===== src/rtl/chiplet_link_pkg.sv =====
// ----------------------------------------------------------------------------
// Module  : chiplet_link_pkg
// Brief   : Shared types, link defaults and round-robin helper for the link.
// Revision: 1.0
// ----------------------------------------------------------------------------
`default_nettype none

package chiplet_link_pkg;

  localparam int c_def_width   = 64;
  localparam int c_def_credits = 16;
  localparam int c_max_src     = 16;

  typedef enum logic [0:0] {
    IDLE  = 1'b0,
    BURST = 1'b1
  } arb_state_t;

  // First requester after 'last', wrapping modulo 'num'; returns 'last' if none.
  function automatic int unsigned rr_next_idx(
    input logic [c_max_src-1:0] req,
    input logic [3:0]           last,
    input logic [4:0]           num
  );
    logic [3:0] cand;
    logic       found;
    rr_next_idx = 32'(last);
    cand        = last;
    found       = 1'b0;
    for (int k = 0; k < c_max_src; k++) begin
      cand = ({1'b0, cand} == (num - 5'd1)) ? 4'd0 : (cand + 4'd1);
      if (!found && (5'(k) < num) && req[cand]) begin
        rr_next_idx = 32'(cand);
        found       = 1'b1;
      end
    end
  endfunction

endpackage

`default_nettype wire


===== src/rtl/chiplet_link_arbiter_if.sv =====
// ----------------------------------------------------------------------------
// Module  : chiplet_link_arbiter_if
// Brief   : Requester, link and credit signals of the die-to-die link arbiter.
// Revision: 1.0
// ----------------------------------------------------------------------------
`default_nettype none

interface chiplet_link_arbiter_if
  import chiplet_link_pkg::*;
#(
  parameter int WIDTH   = c_def_width,
  parameter int NUM_SRC = 4,
  parameter int CREDITS = c_def_credits,
  parameter int SRC_W   = $clog2(NUM_SRC),
  parameter int CRD_W   = $clog2(CREDITS + 1)
);

  logic [NUM_SRC*WIDTH-1:0] src_data;
  logic [NUM_SRC-1:0]       src_valid;
  logic [NUM_SRC-1:0]       src_last;
  logic [NUM_SRC-1:0]       src_ready;
  logic [WIDTH-1:0]         link_data;
  logic                     link_valid;
  logic [SRC_W-1:0]         link_src;
  logic                     link_last;
  logic                     credit_ret;
  logic [CRD_W-1:0]         credits;
  logic                     err_credit_ovf;

  modport slave (
    input  src_data, src_valid, src_last, credit_ret,
    output src_ready, link_data, link_valid, link_src, link_last,
           credits, err_credit_ovf
  );

  modport master (
    output src_data, src_valid, src_last, credit_ret,
    input  src_ready, link_data, link_valid, link_src, link_last,
           credits, err_credit_ovf
  );

endinterface

`default_nettype wire


===== src/rtl/chiplet_rr_picker.sv =====
// ----------------------------------------------------------------------------
// Module  : chiplet_rr_picker
// Brief   : Combinational rotate-priority encoder starting after last grant.
// Revision: 1.0
// ----------------------------------------------------------------------------
`default_nettype none

module chiplet_rr_picker
  import chiplet_link_pkg::*;
#(
  parameter int NUM_SRC = 4,
  parameter int SRC_W   = $clog2(NUM_SRC)
) (
  input  logic [NUM_SRC-1:0] i_req,
  input  logic [SRC_W-1:0]   i_last_grant,
  output logic [NUM_SRC-1:0] o_grant_oh,
  output logic [SRC_W-1:0]   o_grant_idx,
  output logic               o_any
);

  logic [c_max_src-1:0] w_req_ext;

  assign w_req_ext   = c_max_src'(i_req);
  assign o_any       = |i_req;
  assign o_grant_idx = SRC_W'(rr_next_idx(w_req_ext, 4'(i_last_grant), 5'(NUM_SRC)));
  assign o_grant_oh  = o_any ? (NUM_SRC'(1) << o_grant_idx) : '0;

endmodule

`default_nettype wire


===== src/rtl/chiplet_link_arbiter.sv =====
// ----------------------------------------------------------------------------
// Module  : chiplet_link_arbiter
// Brief   : Packet round-robin arbiter with credit flow control onto one link.
//           Optional statistics counters under CHIPLET_ARB_STATS_EN.
// Revision: 1.0
// ----------------------------------------------------------------------------
`default_nettype none

module chiplet_link_arbiter
  import chiplet_link_pkg::*;
#(
  parameter int WIDTH   = c_def_width,
  parameter int NUM_SRC = 4,
  parameter int CREDITS = c_def_credits,
  parameter int SRC_W   = $clog2(NUM_SRC),
  parameter int CRD_W   = $clog2(CREDITS + 1)
) (
  input  logic                  clk,
  input  logic                  rst_n,
`ifdef CHIPLET_ARB_STATS_EN
  output logic [NUM_SRC*32-1:0] stat_pkts,
  output logic [31:0]           stat_stall_cyc,
`endif
  chiplet_link_arbiter_if.slave bus
);

  localparam logic [CRD_W-1:0] c_credits_max = CRD_W'(CREDITS);
  localparam logic [SRC_W-1:0] c_last_init   = SRC_W'(NUM_SRC - 1);

  arb_state_t         r_state;
  logic [SRC_W-1:0]   r_grant;
  logic [NUM_SRC-1:0] r_grant_oh;
  logic [SRC_W-1:0]   r_last_grant;
  logic [CRD_W-1:0]   r_credits;
  logic               r_err_ovf;
  logic [WIDTH-1:0]   r_link_data;
  logic               r_link_valid;
  logic [SRC_W-1:0]   r_link_src;
  logic               r_link_last;

  logic [NUM_SRC-1:0] w_pick_oh;
  logic [SRC_W-1:0]   w_pick_idx;
  logic               w_pick_any;
  logic [NUM_SRC-1:0] w_src_ready;
  logic               w_credit_ok;
  logic               w_accept;
  logic               w_last_beat;
  logic [WIDTH-1:0]   w_src_beat [NUM_SRC];

  generate
    for (genvar i = 0; i < NUM_SRC; i++) begin : g_unpack
      assign w_src_beat[i] = bus.src_data[i*WIDTH +: WIDTH];
    end
  endgenerate

  chiplet_rr_picker #(
    .NUM_SRC (NUM_SRC),
    .SRC_W   (SRC_W)
  ) u_picker (
    .i_req        (bus.src_valid),
    .i_last_grant (r_last_grant),
    .o_grant_oh   (w_pick_oh),
    .o_grant_idx  (w_pick_idx),
    .o_any        (w_pick_any)
  );

  // Only the granted source may move a beat, and only while a credit is held.
  assign w_credit_ok = (r_credits != '0);
  assign w_src_ready = ((r_state == BURST) && w_credit_ok) ? (r_grant_oh & bus.src_valid) : '0;
  assign w_accept    = |w_src_ready;
  assign w_last_beat = bus.src_last[r_grant];

  always_ff @(posedge clk or negedge rst_n) begin
    if (!rst_n) begin
      r_state      <= IDLE;
      r_grant      <= '0;
      r_grant_oh   <= '0;
      r_last_grant <= c_last_init;
      r_link_data  <= '0;
      r_link_valid <= 1'b0;
      r_link_src   <= '0;
      r_link_last  <= 1'b0;
    end else begin
      r_link_valid <= w_accept;
      if (w_accept) begin
        r_link_data <= w_src_beat[r_grant];
        r_link_src  <= r_grant;
        r_link_last <= w_last_beat;
      end
      case (r_state)
        IDLE: begin
          if (w_pick_any) begin
            r_grant      <= w_pick_idx;
            r_grant_oh   <= w_pick_oh;
            r_last_grant <= w_pick_idx;
            r_state      <= BURST;
          end
        end
        BURST: begin
          if (w_accept && w_last_beat) begin
            r_state <= IDLE;
          end
        end
        default: r_state <= IDLE;
      endcase
    end
  end

  // A simultaneous accept and return cancel; a return at full count is an error.
  always_ff @(posedge clk or negedge rst_n) begin
    if (!rst_n) begin
      r_credits <= c_credits_max;
      r_err_ovf <= 1'b0;
    end else begin
      case ({w_accept, bus.credit_ret})
        2'b10: r_credits <= r_credits - CRD_W'(1);
        2'b01: begin
          if (r_credits == c_credits_max) begin
            r_err_ovf <= 1'b1;
          end else begin
            r_credits <= r_credits + CRD_W'(1);
          end
        end
        default: r_credits <= r_credits;
      endcase
    end
  end

  assign bus.src_ready      = w_src_ready;
  assign bus.link_data      = r_link_data;
  assign bus.link_valid     = r_link_valid;
  assign bus.link_src       = r_link_src;
  assign bus.link_last      = r_link_last;
  assign bus.credits        = r_credits;
  assign bus.err_credit_ovf = r_err_ovf;

`ifdef CHIPLET_ARB_STATS_EN
  logic [31:0] r_stat_pkts [NUM_SRC];
  logic [31:0] r_stat_stall;

  always_ff @(posedge clk or negedge rst_n) begin
    if (!rst_n) begin
      for (int i = 0; i < NUM_SRC; i++) begin
        r_stat_pkts[i] <= '0;
      end
      r_stat_stall <= '0;
    end else begin
      if (w_accept && w_last_beat) begin
        r_stat_pkts[r_grant] <= r_stat_pkts[r_grant] + 32'd1;
      end
      if ((r_state == BURST) && bus.src_valid[r_grant] && !w_credit_ok &&
          (r_stat_stall != '1)) begin
        r_stat_stall <= r_stat_stall + 32'd1;
      end
    end
  end

  generate
    for (genvar i = 0; i < NUM_SRC; i++) begin : g_stat_out
      assign stat_pkts[i*32 +: 32] = r_stat_pkts[i];
    end
  endgenerate

  assign stat_stall_cyc = r_stat_stall;
`endif

endmodule

`default_nettype wire

===== src/flat_wrapper.sv =====
// flat-port wrapper written by rule: the top's interface ports become plain ports
module chiplet_link_arbiter_flat import chiplet_link_pkg::*;
#(
  parameter int WIDTH   = c_def_width,
  parameter int NUM_SRC = 4,
  parameter int CREDITS = c_def_credits,
  parameter int SRC_W   = $clog2(NUM_SRC),
  parameter int CRD_W   = $clog2(CREDITS + 1)
)
  (clk, rst_n, bus_src_data, bus_src_valid, bus_src_last, bus_credit_ret, bus_src_ready, bus_link_data, bus_link_valid, bus_link_src, bus_link_last, bus_credits, bus_err_credit_ovf);
  chiplet_link_arbiter_if #(.WIDTH(WIDTH), .NUM_SRC(NUM_SRC), .CREDITS(CREDITS), .SRC_W(SRC_W), .CRD_W(CRD_W)) bus_i ();
  input  logic clk;
  input  logic rst_n;
  input wire logic [$bits(bus_i.src_data)-1:0] bus_src_data;
  input wire logic [$bits(bus_i.src_valid)-1:0] bus_src_valid;
  input wire logic [$bits(bus_i.src_last)-1:0] bus_src_last;
  input wire logic [$bits(bus_i.credit_ret)-1:0] bus_credit_ret;
  output wire logic [$bits(bus_i.src_ready)-1:0] bus_src_ready;
  output wire logic [$bits(bus_i.link_data)-1:0] bus_link_data;
  output wire logic [$bits(bus_i.link_valid)-1:0] bus_link_valid;
  output wire logic [$bits(bus_i.link_src)-1:0] bus_link_src;
  output wire logic [$bits(bus_i.link_last)-1:0] bus_link_last;
  output wire logic [$bits(bus_i.credits)-1:0] bus_credits;
  output wire logic [$bits(bus_i.err_credit_ovf)-1:0] bus_err_credit_ovf;
  assign bus_i.src_data = bus_src_data;
  assign bus_i.src_valid = bus_src_valid;
  assign bus_i.src_last = bus_src_last;
  assign bus_i.credit_ret = bus_credit_ret;
  assign bus_src_ready = bus_i.src_ready;
  assign bus_link_data = bus_i.link_data;
  assign bus_link_valid = bus_i.link_valid;
  assign bus_link_src = bus_i.link_src;
  assign bus_link_last = bus_i.link_last;
  assign bus_credits = bus_i.credits;
  assign bus_err_credit_ovf = bus_i.err_credit_ovf;
  chiplet_link_arbiter #(.WIDTH(WIDTH), .NUM_SRC(NUM_SRC), .CREDITS(CREDITS), .SRC_W(SRC_W), .CRD_W(CRD_W)) u_core (.clk(clk), .rst_n(rst_n), .bus(bus_i));
endmodule

===== config.mk =====
export PLATFORM = asap7
export DESIGN_NAME = chiplet_link_arbiter_flat
export DESIGN_NICKNAME = d
export VERILOG_FILES = /design/src/rtl/chiplet_link_pkg.sv /design/src/rtl/chiplet_link_arbiter_if.sv /design/src/rtl/chiplet_rr_picker.sv /design/src/rtl/chiplet_link_arbiter.sv /design/src/flat_wrapper.sv
export SDC_FILE = /design/constraint.sdc
export NUM_CORES = 1
export LEC_CHECK = 0
export ABC_AREA = 1
export BUFFER_PORTS_ARGS = -buffer_cell BUFx4_ASAP7_75t_R
export CAP_MARGIN = 20
export CORE_MARGIN = 2
export CORE_UTILIZATION = 40
export CORNER = WC
export CTS_CLUSTER_SIZE = 12
export DETAILED_ROUTE_END_ITERATION = 16
export GPL_TIMING_DRIVEN = 1
export PLACE_DENSITY = 0.72
export SLEW_MARGIN = 20
export SYNTH_ARGS = -nofsm -noshare
export SYNTH_HDL_FRONTEND = slang
export SYNTH_HIERARCHICAL = 1
export SYNTH_MINIMUM_KEEP_SIZE = 0
export SYNTH_SLANG_ARGS = --single-unit
export TNS_END_PERCENT = 1

===== constraint.sdc =====
# times in ps, capacitances in fF
create_clock -name clk -period 650 [get_ports clk]
set_clock_uncertainty 15 [all_clocks]
set_input_delay 32.5 -clock clk [delete_from_list [all_inputs] [get_ports clk]]
set_output_delay 32.5 -clock clk [all_outputs]
set_load 0.5 [all_outputs]

==> impl_metrics.json, run 1 <==
{
  "rsz0062_at_grt": "no",
  "cp_top_family": "compound AO/OA/AOI/OAI gates",
  "synthXorXnorAreaFrac_pct": 0.832,
  "grt_usage_pct": 9.34,
  "cts_buffers": 9,
  "r2r_start": "u_core/bus.credits[2]",
  "portBuffers": 344,
  "clock_latency_ps": 93,
  "worst_pin_slew_ps": 237,
  "syn_avg_cell_area_um2": 0.120,
  "post-cts-setup-buffers": 0,
  "max-cap-violations": 0,
  "slew-limit-headroom_pct": 26.0,
  "grt_pass1_wl_mm": 4.55,
  "path_clk_slew_ps": 37,
  "cp-startpoint": "u_core/bus.credits[2]",
  "grt-ovfl-total": 0,
  "hpwl_mm": 2.42,
  "clock.fmax_mhz": 1610,
  "finalPower_mw": 0.294,
  "drtIter0Drc": 148,
  "ys_seq_elements": 83,
  "cp_max_fo": 6,
  "post_drt_wl_per_cell_um": 2.31,
  "htree_levels": 3,
  "synth_fa_ha_area_share_pct": 0.424,
  "critical-path-slowest-cell": "DFFASRHQNx1",
  "routed_via_density": 6.51,
  "area_delta_synth_final_pct": 42.9,
  "worst_setup_path_end_kind": "flip-flop",
  "die_area_um2": 381,
  "synth_top_area_share_pct": 32.7,
  "num_vias": 8624,
  "arrival_ps": 674,
  "slowest_delay_ps": 110,
  "first_pass_iters": 5,
  "synth_cell_types": 28,
  "start_util_pct": 41.3,
  "post-route-drc-count": 0,
  "yosysWarningCount": 34,
  "status": "completed",
  "crit_chain": "NAND2x2 > NOR2x1 > AOI21x1 > OAI21x1 > NAND3x2 > INVx1 > FAx1 > FAx1 > XOR2x2 > NOR2x1 > AOI21x1 > OAI21x1",
  "ir_drop_mv": 0.920,
  "rows": 56,
  "synth_area_leader_cell": "DFFASRHQNx1",
  "synth_compound_area_share_pct": 32.3,
  "grt_pass1_vias": 8007,
  "powerDensity_nw_per_um2": 2130,
  "netlist_area_um2": 96.4,
  "wl_mm": 3.06,
  "drive_gt1_share_pct": 50.4,
  "fillers": 1333,
  "tns_ps": 0,
  "ctsHoldBuffers": 7,
  "setup_viol": 0,
  "cts-root-buf": "BUFx4",
  "gp_congestion": 0.562,
  "core_um2": 234,
  "critPathLaunchType": "flip-flop",
  "diodes": 0,
  "syn_inst": 806,
  "synth_comb_area_leader": "compound AO/OA/AOI/OAI gates",
  "hp-class": "primary input to flip-flop",
  "die_height_um": 19.5,
  "synthArstFlopShare_pct": 100,
  "synthTopCellsByArea": "DFFASRHQNx1, AO21x1, NOR2x1",
  "ys.flop_type": "DFFASRHQNx1",
  "clock_sinks": 83,
  "path_buf_inv": 1,
  "final_nets": 1476,
  "critical_path_class": "flip-flop to flip-flop",
  "fin_crit_ps": 622,
  "finalMaxSlewViolations": 0,
  "grt_max_degree": 131,
  "pin_count": 345,
  "antenna_left": 0,
  "synthSimpleGateAreaFrac_pct": 23.9,
  "synthTopCellsByCount": "AO21x1, INVx1, NOR2x1",
  "clock_path_buffers": 2,
  "ys_seq_area_share_pct": 32.7,
  "cp.required_ps": 701,
  "synth_most_common_cell": "AO21x1",
  "hold_start": "bus_credit_ret",
  "fin_crit_sh_pct": 95.7,
  "fp.dieW_um": 19.5,
  "leakage_nw": 1750,
  "hold_viol_final": 0,
  "cts_tree": "done"
}
[worst register-to-register path, stage by stage (launching register included)]
cell and delay, ps:
DFFASRHQNx1 110, NAND2x2 33, NOR2x1 30, AOI21x1 48
OAI21x1 56, NAND3x2 37, INVx1 27, FAx1 72
FAx1 55, XOR2x2 56, NOR2x1 22, AOI21x1 20
OAI21x1 14
[metrics by stage]
stage	cell area, um^2	instances	setup slack, ps	hold WS [ps]	utilization [%]
5_1_grt	138	1324	2.62	1.44	59.0
3_5_place_dp	135	1299	35.1	76.8	57.6
2_1_floorplan	99.9	888	24.3	-25.3	-
6_report	138	1324	27.7	3.14	59.0
4_1_cts	137	1322	33.5	0.452	58.7
3_3_place_gp	135	1299	47.5	75.1	57.6
[state kept, by name, indices dropped and copies added, names as in the netlist]
name / count
u_core/bus.link_last: 1
u_core/bus.link_valid: 1
u_core/r_state: 1
u_core/r_grant: 2
u_core/bus.link_src: 2
u_core/bus.err_credit_ovf: 1
u_core/r_grant_oh: 4
u_core/r_last_grant: 2
u_core/bus.credits: 5
u_core/bus.link_data: 64
[logic make-up after synthesis]
kind of cell / Yosys count
fa+ha+maj: 2
xor+xnor: 5
buf+inv: 155
other cells: 1
simple gates: 255
flops: 83
compound gates: 305
[area by class of cell]
class	instances	area (um^2)	share of cell area, %
clock buffer	16	1.90	1.38
inverter	94	4.27	3.10
multi-input combinational	567	55.3	40.2
sequential	83	31.5	22.9
tap	112	3.27	2.37
tie	83	3.63	2.64
timing repair buffer	369	37.8	27.5
[cells in the final DEF (no fill, tap or decap), drive strengths merged, types with 19 or more instances in the layout]
master,count
AO21,146
INV,94
NOR2,91
OR2,59
NAND2,19
AO22,59
DFFASRHQN,83
OA21,75
AND2,75
BUF,385
TIEHI,83
[final timing paths]
kind	to	cells past startpoint	slack (ps)
worst max register to register	u_core/bus.credits[3]	12	28
worst max-delay path	u_core/bus.credits[3]	12	28
max in group asynchronous	u_core/r_last_grant[1]	5	522
worst min-delay path	u_core/bus.credits[4]	5	3
worst min register to register	u_core/bus.err_credit_ovf	2	86
min in group asynchronous	u_core/bus.err_credit_ovf	5	39
[where the power goes]
part           leakage [nW]  internal [mW]  total [mW]  switching (mW)
clock                  32.8         0.0411      0.0789          0.0378
combinational          1480         0.0658       0.106          0.0387
sequential              240          0.105       0.109         0.00384
[metal layers]
| metal | vias up | GRT usage (%) | routed length (um) |
|---|---|---|---|
| M2 | 4436 | 19.2 | 1050 |
| M6 | 0 | 0 | 0 |
| M7 | - | 0 | 0 |
| M4 | 209 | 6.15 | 451 |
| M3 | 624 | 15.9 | 1260 |
| M5 | 0 | 5.37 | 294 |
| M1 | 3355 | - | - |
Power figures use the tool's default switching activity.
==> run 2, diff against run 1 <==
--- a/config.mk
+++ b/config.mk
@@ -8,13 +8,16 @@
 export ABC_AREA = 1
 export BUFFER_PORTS_ARGS = -buffer_cell BUFx4_ASAP7_75t_R
 export CAP_MARGIN = 20
+export CELL_PAD_IN_SITES_DETAIL_PLACEMENT = 2
+export CELL_PAD_IN_SITES_GLOBAL_PLACEMENT = 2
+export CORE_ASPECT_RATIO = 0.75
 export CORE_MARGIN = 2
-export CORE_UTILIZATION = 40
+export CORE_UTILIZATION = 29
 export CORNER = WC
 export CTS_CLUSTER_SIZE = 12
 export DETAILED_ROUTE_END_ITERATION = 16
 export GPL_TIMING_DRIVEN = 1
-export PLACE_DENSITY = 0.72
+export PLACE_DENSITY = 0.85
 export SLEW_MARGIN = 20
 export SYNTH_ARGS = -nofsm -noshare
 export SYNTH_HDL_FRONTEND = slang
==> impl_metrics.json, run 2 (same netlist as run 1, synthesis figures left out) <==
{
  "fin_crit_ps": 621,
  "finalMaxSlewViolations": 0,
  "fp.dieW_um": 25.0,
  "worst_pin_slew_ps": 205,
  "largest_reg_flops": 64,
  "final_common_cell": "BUFx4",
  "leakage_nw": 1730,
  "design_area_um2": 137,
  "setup_viol": 0,
  "final_cell_mix": "BUFx4, AO21x1, INVx1, NOR2x1",
  "placed_area_um2": 135,
  "path_buf_inv": 1,
  "dr_wl_m3_mm": 1.51,
  "rsz0062_at_grt": "no",
  "drive_gt1_share_pct": 50.6,
  "worst_setup_path_end_kind": "flip-flop",
  "holdWs_ps": 14.4,
  "ctsHoldBuffers": 8,
  "drt-m2-wl_mm": 1.35,
  "grt_pass1_vias": 8782,
  "cts_buffers": 9,
  "cts_tree": "done",
  "cp_max_fo": 6,
  "cts-root-buf": "BUFx4",
  "grt_pass1_wl_mm": 5.37,
  "hp-class": "primary input to flip-flop",
  "crit_chain": "NAND2x2 > NOR2x1 > AOI21x1 > OAI21x1 > NAND3x2 > INVx1 > FAx1 > FAx1 > XOR2x2 > NOR2x1 > AOI21x1 > OAI21x1",
  "post-route-drc-count": 0,
  "powerDensity_nw_per_um2": 2070,
  "post-cts-setup-buffers": 0,
  "portBuffers": 344,
  "slowest_delay_ps": 112,
  "diodes": 0,
  "clock.fmax_mhz": 1610,
  "clock_latency_ps": 97,
  "fillers": 2196,
  "critPathLaunchType": "flip-flop",
  "fin_crit_sh_pct": 95.5,
  "cp_top_family": "compound AO/OA/AOI/OAI gates",
  "area_delta_synth_final_pct": 42.4,
  "drtIter0Drc": 115,
  "die_height_um": 19.8,
  "hpwl_mm": 2.95,
  "antenna_left": 0,
  "wl_m4_um": 531,
  "pin_count": 345,
  "grt_max_degree": 83,
  "first_pass_iters": 3,
  "grt-ovfl-total": 0,
  "critical_path_class": "flip-flop to flip-flop",
  "critical-path-slowest-cell": "DFFASRHQNx1",
  "arrival_ps": 674,
  "slew-limit-headroom_pct": 36.0,
  "grt_usage_pct": 8.78,
  "rows": 57,
  "cp.required_ps": 703,
  "core_um2": 322,
  "final_nets": 1481,
  "htree_levels": 3,
  "post_drt_wl_per_cell_um": 2.77,
  "clock_path_buffers": 2,
  "tns_ps": 0,
  "ir_drop_mv": 1.10,
  "gp_congestion": 0.549,
  "hold_viol_final": 0,
  "wl_mm": 3.69,
  "status": "completed",
  "num_vias": 8813,
  "die_area_um2": 496,
  "path_clk_slew_ps": 38,
  "routed_via_density": 6.63,
  "clock_sinks": 83,
  "start_util_pct": 29.9,
  "max-cap-violations": 0
}
==> run 2: changes by cell type in the layout (fill, tap and decap cells not counted) <==
cell and change:
BUFx2 +5, INVx3 +3, BUFx10 -2, BUFx16f -2
BUFx8 -2, BUFx3 -1, BUFx5 +1, BUFx6f +1
INVx5 +1
==> run 2: power by group <==
| group | internal [mW] | switching (mW) |
|---|---|---|
| Combinational | 0.0659 | 0.0395 |
| Clock | 0.0270 | 0.0409 |
| Sequential | 0.105 | 0.00389 |
==> run 2: through the flow <==
step	setup WS [ps]	utilization, %	total power, mW	std cells
2_1_floorplan	24.3	-	0.165	888
3_3_place_gp	45.2	41.9	0.216	1307
3_5_place_dp	30.4	41.9	0.218	1307
4_1_cts	29.7	42.5	0.286	1330
5_1_grt	1.18	42.5	0.295	1330
6_report	29.3	42.5	0.283	1330
==> run 2: metal layers <==
metal,vias up,track usage [%],share of wire (%)
M1,3364,-,-
M2,4702,18.1,37
M3,532,15.4,41
M4,215,6.28,14
M5,0,3.90,8.1
M6,0,0,0
M7,-,0,0
==> run 2: worst reg2reg max path: cells and delay by family (launching register included) <==
kind | cells | stage delay, ps
buf+inv | 1 | 28
flops | 1 | 112
compound gates | 4 | 139
simple gates | 4 | 121
fa+ha+maj | 2 | 124
xor+xnor | 1 | 56
==> run 2: cell type report <==
| cell class | instances | area, um^2 | area share (%) |
|---|---|---|---|
| tie | 83 | 3.63 | 2.65 |
| timing repair buffer | 374 | 37.7 | 27.5 |
| inverter | 94 | 4.27 | 3.11 |
| multi-input combinational | 567 | 55.3 | 40.3 |
| sequential | 83 | 31.5 | 22.9 |
| clock buffer | 11 | 1.17 | 0.850 |
| clock inverter | 4 | 0.321 | 0.234 |
| tap | 114 | 3.32 | 2.42 |
==> run 2: final timing paths <==
path                       slack, ps  depth (start not counted)                       from                         to
setup / recovery                  29                         12      u_core/bus.credits[2]      u_core/bus.credits[3]
min in group asynchronous         31                          5                      rst_n    u_core/bus.link_data[3]
hold reg to reg                   85                          2  u_core/bus.err_credit_ovf  u_core/bus.err_credit_ovf
max in group asynchronous        524                          5                      rst_n   u_core/bus.link_data[31]
hold / removal                    14                          4          bus_src_data[237]   u_core/bus.link_data[45]
setup reg to reg                  29                         12      u_core/bus.credits[2]      u_core/bus.credits[3]
==> run 3, diff against run 2 <==
--- a/config.mk
+++ b/config.mk
@@ -5,19 +5,18 @@
 export SDC_FILE = /design/constraint.sdc
 export NUM_CORES = 1
 export LEC_CHECK = 0
-export ABC_AREA = 1
 export BUFFER_PORTS_ARGS = -buffer_cell BUFx4_ASAP7_75t_R
 export CAP_MARGIN = 20
 export CELL_PAD_IN_SITES_DETAIL_PLACEMENT = 2
 export CELL_PAD_IN_SITES_GLOBAL_PLACEMENT = 2
 export CORE_ASPECT_RATIO = 0.75
 export CORE_MARGIN = 2
-export CORE_UTILIZATION = 29
+export CORE_UTILIZATION = 25
 export CORNER = WC
 export CTS_CLUSTER_SIZE = 12
 export DETAILED_ROUTE_END_ITERATION = 16
 export GPL_TIMING_DRIVEN = 1
-export PLACE_DENSITY = 0.85
+export PLACE_DENSITY = 0.8
 export SLEW_MARGIN = 20
 export SYNTH_ARGS = -nofsm -noshare
 export SYNTH_HDL_FRONTEND = slang
==> constraint.sdc (replaced) <==
# times in ps, capacitances in fF
create_clock -name clk -period 560 [get_ports clk]
set_clock_uncertainty 15 [all_clocks]
set_input_delay 0 -clock clk [delete_from_list [all_inputs] [get_ports clk]]
set_output_delay 0 -clock clk [all_outputs]
set_load 0.5 [all_outputs]
==> impl_metrics.json, run 3 <==
{
  "status": "completed",
  "multi_input_area_um2": 50.7,
  "die_height_um": 20.6,
  "syn_avg_cell_area_um2": 0.119,
  "syn_inst": 767,
  "design_area_um2": 134,
  "htree_levels": 3,
  "hold_depth": 5,
  "area_delta_synth_final_pct": 46.7,
  "final_nets": 1446,
  "routed_via_density": 6.71,
  "synthTopCellsByArea": "DFFASRHQNx1, AO21x1, AND2x2",
  "clock_sinks": 83,
  "rows": 60,
  "synth_most_common_cell": "AO21x1",
  "synthArstFlopShare_pct": 100,
  "cp_top_family": "simple AND/OR/NAND/NOR gates",
  "clock.fmax_mhz": 1820,
  "wl_mm": 3.74,
  "die_area_um2": 537,
  "synth_top_area_share_pct": 34.3,
  "path_buf_inv": 2,
  "hp-class": "primary input to flip-flop",
  "powerDensity_nw_per_um2": 8610,
  "hpwl_mm": 2.94,
  "grt_pass1_wl_mm": 5.35,
  "clock_latency_ps": 78,
  "max-cap-violations": 0,
  "r2r_slack_ps": 10,
  "ir_drop_mv": 2.75,
  "critPathLaunchType": "flip-flop",
  "worst_setup_path_end_kind": "flip-flop",
  "fp.dieW_um": 26.1,
  "antenna_left": 0,
  "fillers": 2263,
  "cpMostUsedCell": "FAx1",
  "synth_cell_types": 32,
  "worst_pin_slew_ps": 227,
  "ys.flop_type": "DFFASRHQNx1",
  "ys_seq_elements": 83,
  "yosysWarningCount": 34,
  "hold_viol_final": 0,
  "fin_crit_ps": 550,
  "post-route-drc-count": 0,
  "netlist_area_um2": 91.6,
  "final_cell_mix": "BUFx4, AO21x1, AND2x2, INVx1",
  "clock_path_buffers": 2,
  "placed_area_um2": 131,
  "slowest_delay_ps": 104,
  "gp_congestion": 0.534,
  "core_um2": 357,
  "rsz0062_at_grt": "yes",
  "grt_pass1_vias": 8454,
  "hold_start": "bus_src_valid[2]",
  "slew-limit-headroom_pct": 29.1,
  "diodes": 0,
  "grt-ovfl-total": 0,
  "first_pass_iters": 4,
  "drive_gt1_share_pct": 62.2,
  "cp.required_ps": 598,
  "pin_count": 345,
  "arrival_ps": 588,
  "final_util_pct": 37.7,
  "critical-path-slowest-cell": "DFFASRHQNx1",
  "setup_viol": 0,
  "reg2regPathDepth": 11,
  "drtIter0Drc": 185,
  "ys_seq_area_share_pct": 34.3,
  "path_clk_slew_ps": 25,
  "crit_chain": "AND4x2 > AOI21x1 > OAI21x1 > NAND2x2 > INVx2 > FAx1 > FAx1 > INVx1 > AND3x1 > AO21x1 > XNOR2x2",
  "cts_tree": "done",
  "hold_end": "u_core/r_grant_oh[3]",
  "largest_reg_flops": 64,
  "finalMaxSlewViolations": 0,
  "cts-root-buf": "BUFx8",
  "cts_buffers": 9,
  "grt_max_degree": 70,
  "num_vias": 8723,
  "synth_area_leader_cell": "DFFASRHQNx1",
  "grt_usage_pct": 8.07,
  "leakage_nw": 1590,
  "post_drt_wl_per_cell_um": 2.88,
  "synthTopCellsByCount": "AO21x1, AND2x2, INVx1",
  "seq_area_um2": 31.5,
  "fin_crit_sh_pct": 98.3,
  "critical_path_class": "flip-flop to flip-flop",
  "start_util_pct": 25.7,
  "r2r-end": "u_core/bus.credits[3]",
  "portBuffers": 344,
  "r2r_start": "u_core/bus.credits[3]",
  "final_common_cell": "BUFx4",
  "cp_max_fo": 4
}
run 3: stage by stage:
| step | power, mW | setup TNS (ps) | hold slack, ps | std cells | setup slack (ps) |
|---|---|---|---|---|---|
| floorplan | 0.843 | -141 | -57.8 | 849 | -60.1 |
| global placement | 1.04 | -491 | 31.5 | 1278 | -16.6 |
| detailed placement | 1.05 | -748 | 32.1 | 1278 | -22.0 |
| CTS | 1.17 | 0 | 6.85 | 1298 | 3.62 |
| global route | 1.22 | -24.1 | 8.89 | 1300 | -17.8 |
| finish | 1.16 | 0 | 12.5 | 1300 | 9.78 |
run 3: worst max path at each step:
| stage | endpoint | startpoint | cells after the start | slack (ps) |
|---|---|---|---|---|
| floorplan | u_core/bus.credits[3] | u_core/bus.credits[1] | 12 | -60 |
| detailed placement | u_core/bus.link_data[3] | u_core/bus.credits[3] | 8 | -22 |
| global route | u_core/bus.credits[3] | u_core/bus.credits[3] | 11 | -18 |
| CTS | u_core/bus.credits[4] | u_core/bus.credits[3] | 8 | 4 |
| global placement | u_core/bus.link_data[35] | u_core/bus.credits[3] | 8 | -17 |
| finish | u_core/bus.credits[3] | u_core/bus.credits[3] | 11 | 10 |
run 3: report_power, final:
group          leakage, nW  internal (mW)  switching, mW  total [mW]
Sequential             193          0.236         0.0237       0.260
Combinational         1350          0.458          0.329       0.788
Clock                 44.9         0.0630         0.0463       0.109
Total                 1590          0.756          0.399        1.16
run 3: repair_timing:
| item | CTS | global route |
|---|---|---|
| endpoints found under the setup margin | 42 | 44 |
| pin swaps | 0 | 4 |
| hold endpoints to repair | 44 | 0 |
| setup buffers | 0 | 0 |
| gates cloned | 0 | 2 |
| hold buffers | 6 | 0 |
run 3: cell families (layout without fill, tap and decap cells):
logic type                 after synthesis  count (layout)  synth area share [%]
DFF                                     83              83                  34.3
xor gates and xnor gates                 3               3                 0.541
buffers and inverters                  153             484                  10.3
adders and majority gates                2               2                 0.446
and+or+nand+nor                        227             227                  21.8
AOI/OAI and AO/OA                      298             298                  32.5
other                                    1              83                0.0477
run 3: worst reg2reg max path: cells and delay by family (launching register included):
kind	cells	stage delay (ps)
and+or+nand+nor	3	115
buffers and inverters	2	38
DFF	1	104
xor gates and xnor gates	1	36
AOI/OAI and AO/OA	3	107
adders and majority gates	2	110
run 3: area by class of cell:
cell class	count	share of cell area, %
inverter	94	3.41
clock inverter	1	0.0542
multi-input combinational	530	37.7
timing repair buffer	376	28.4
clock buffer	13	1.71
sequential	83	23.4
tie	83	2.70
tap	120	2.60
run 3: layer usage:
metal / track usage (%) / wire length (um) / part of all wire (%) / vias up
M2: 16.6 / 1390 / 37 / 4626
M7: 0 / 0 / 0 / -
M6: 0 / 0 / 0 / 0
M1: - / - / - / 3278
M4: 6.37 / 575 / 15 / 220
M5: 4.13 / 315 / 8.4 / 0
M3: 13.3 / 1470 / 39 / 599
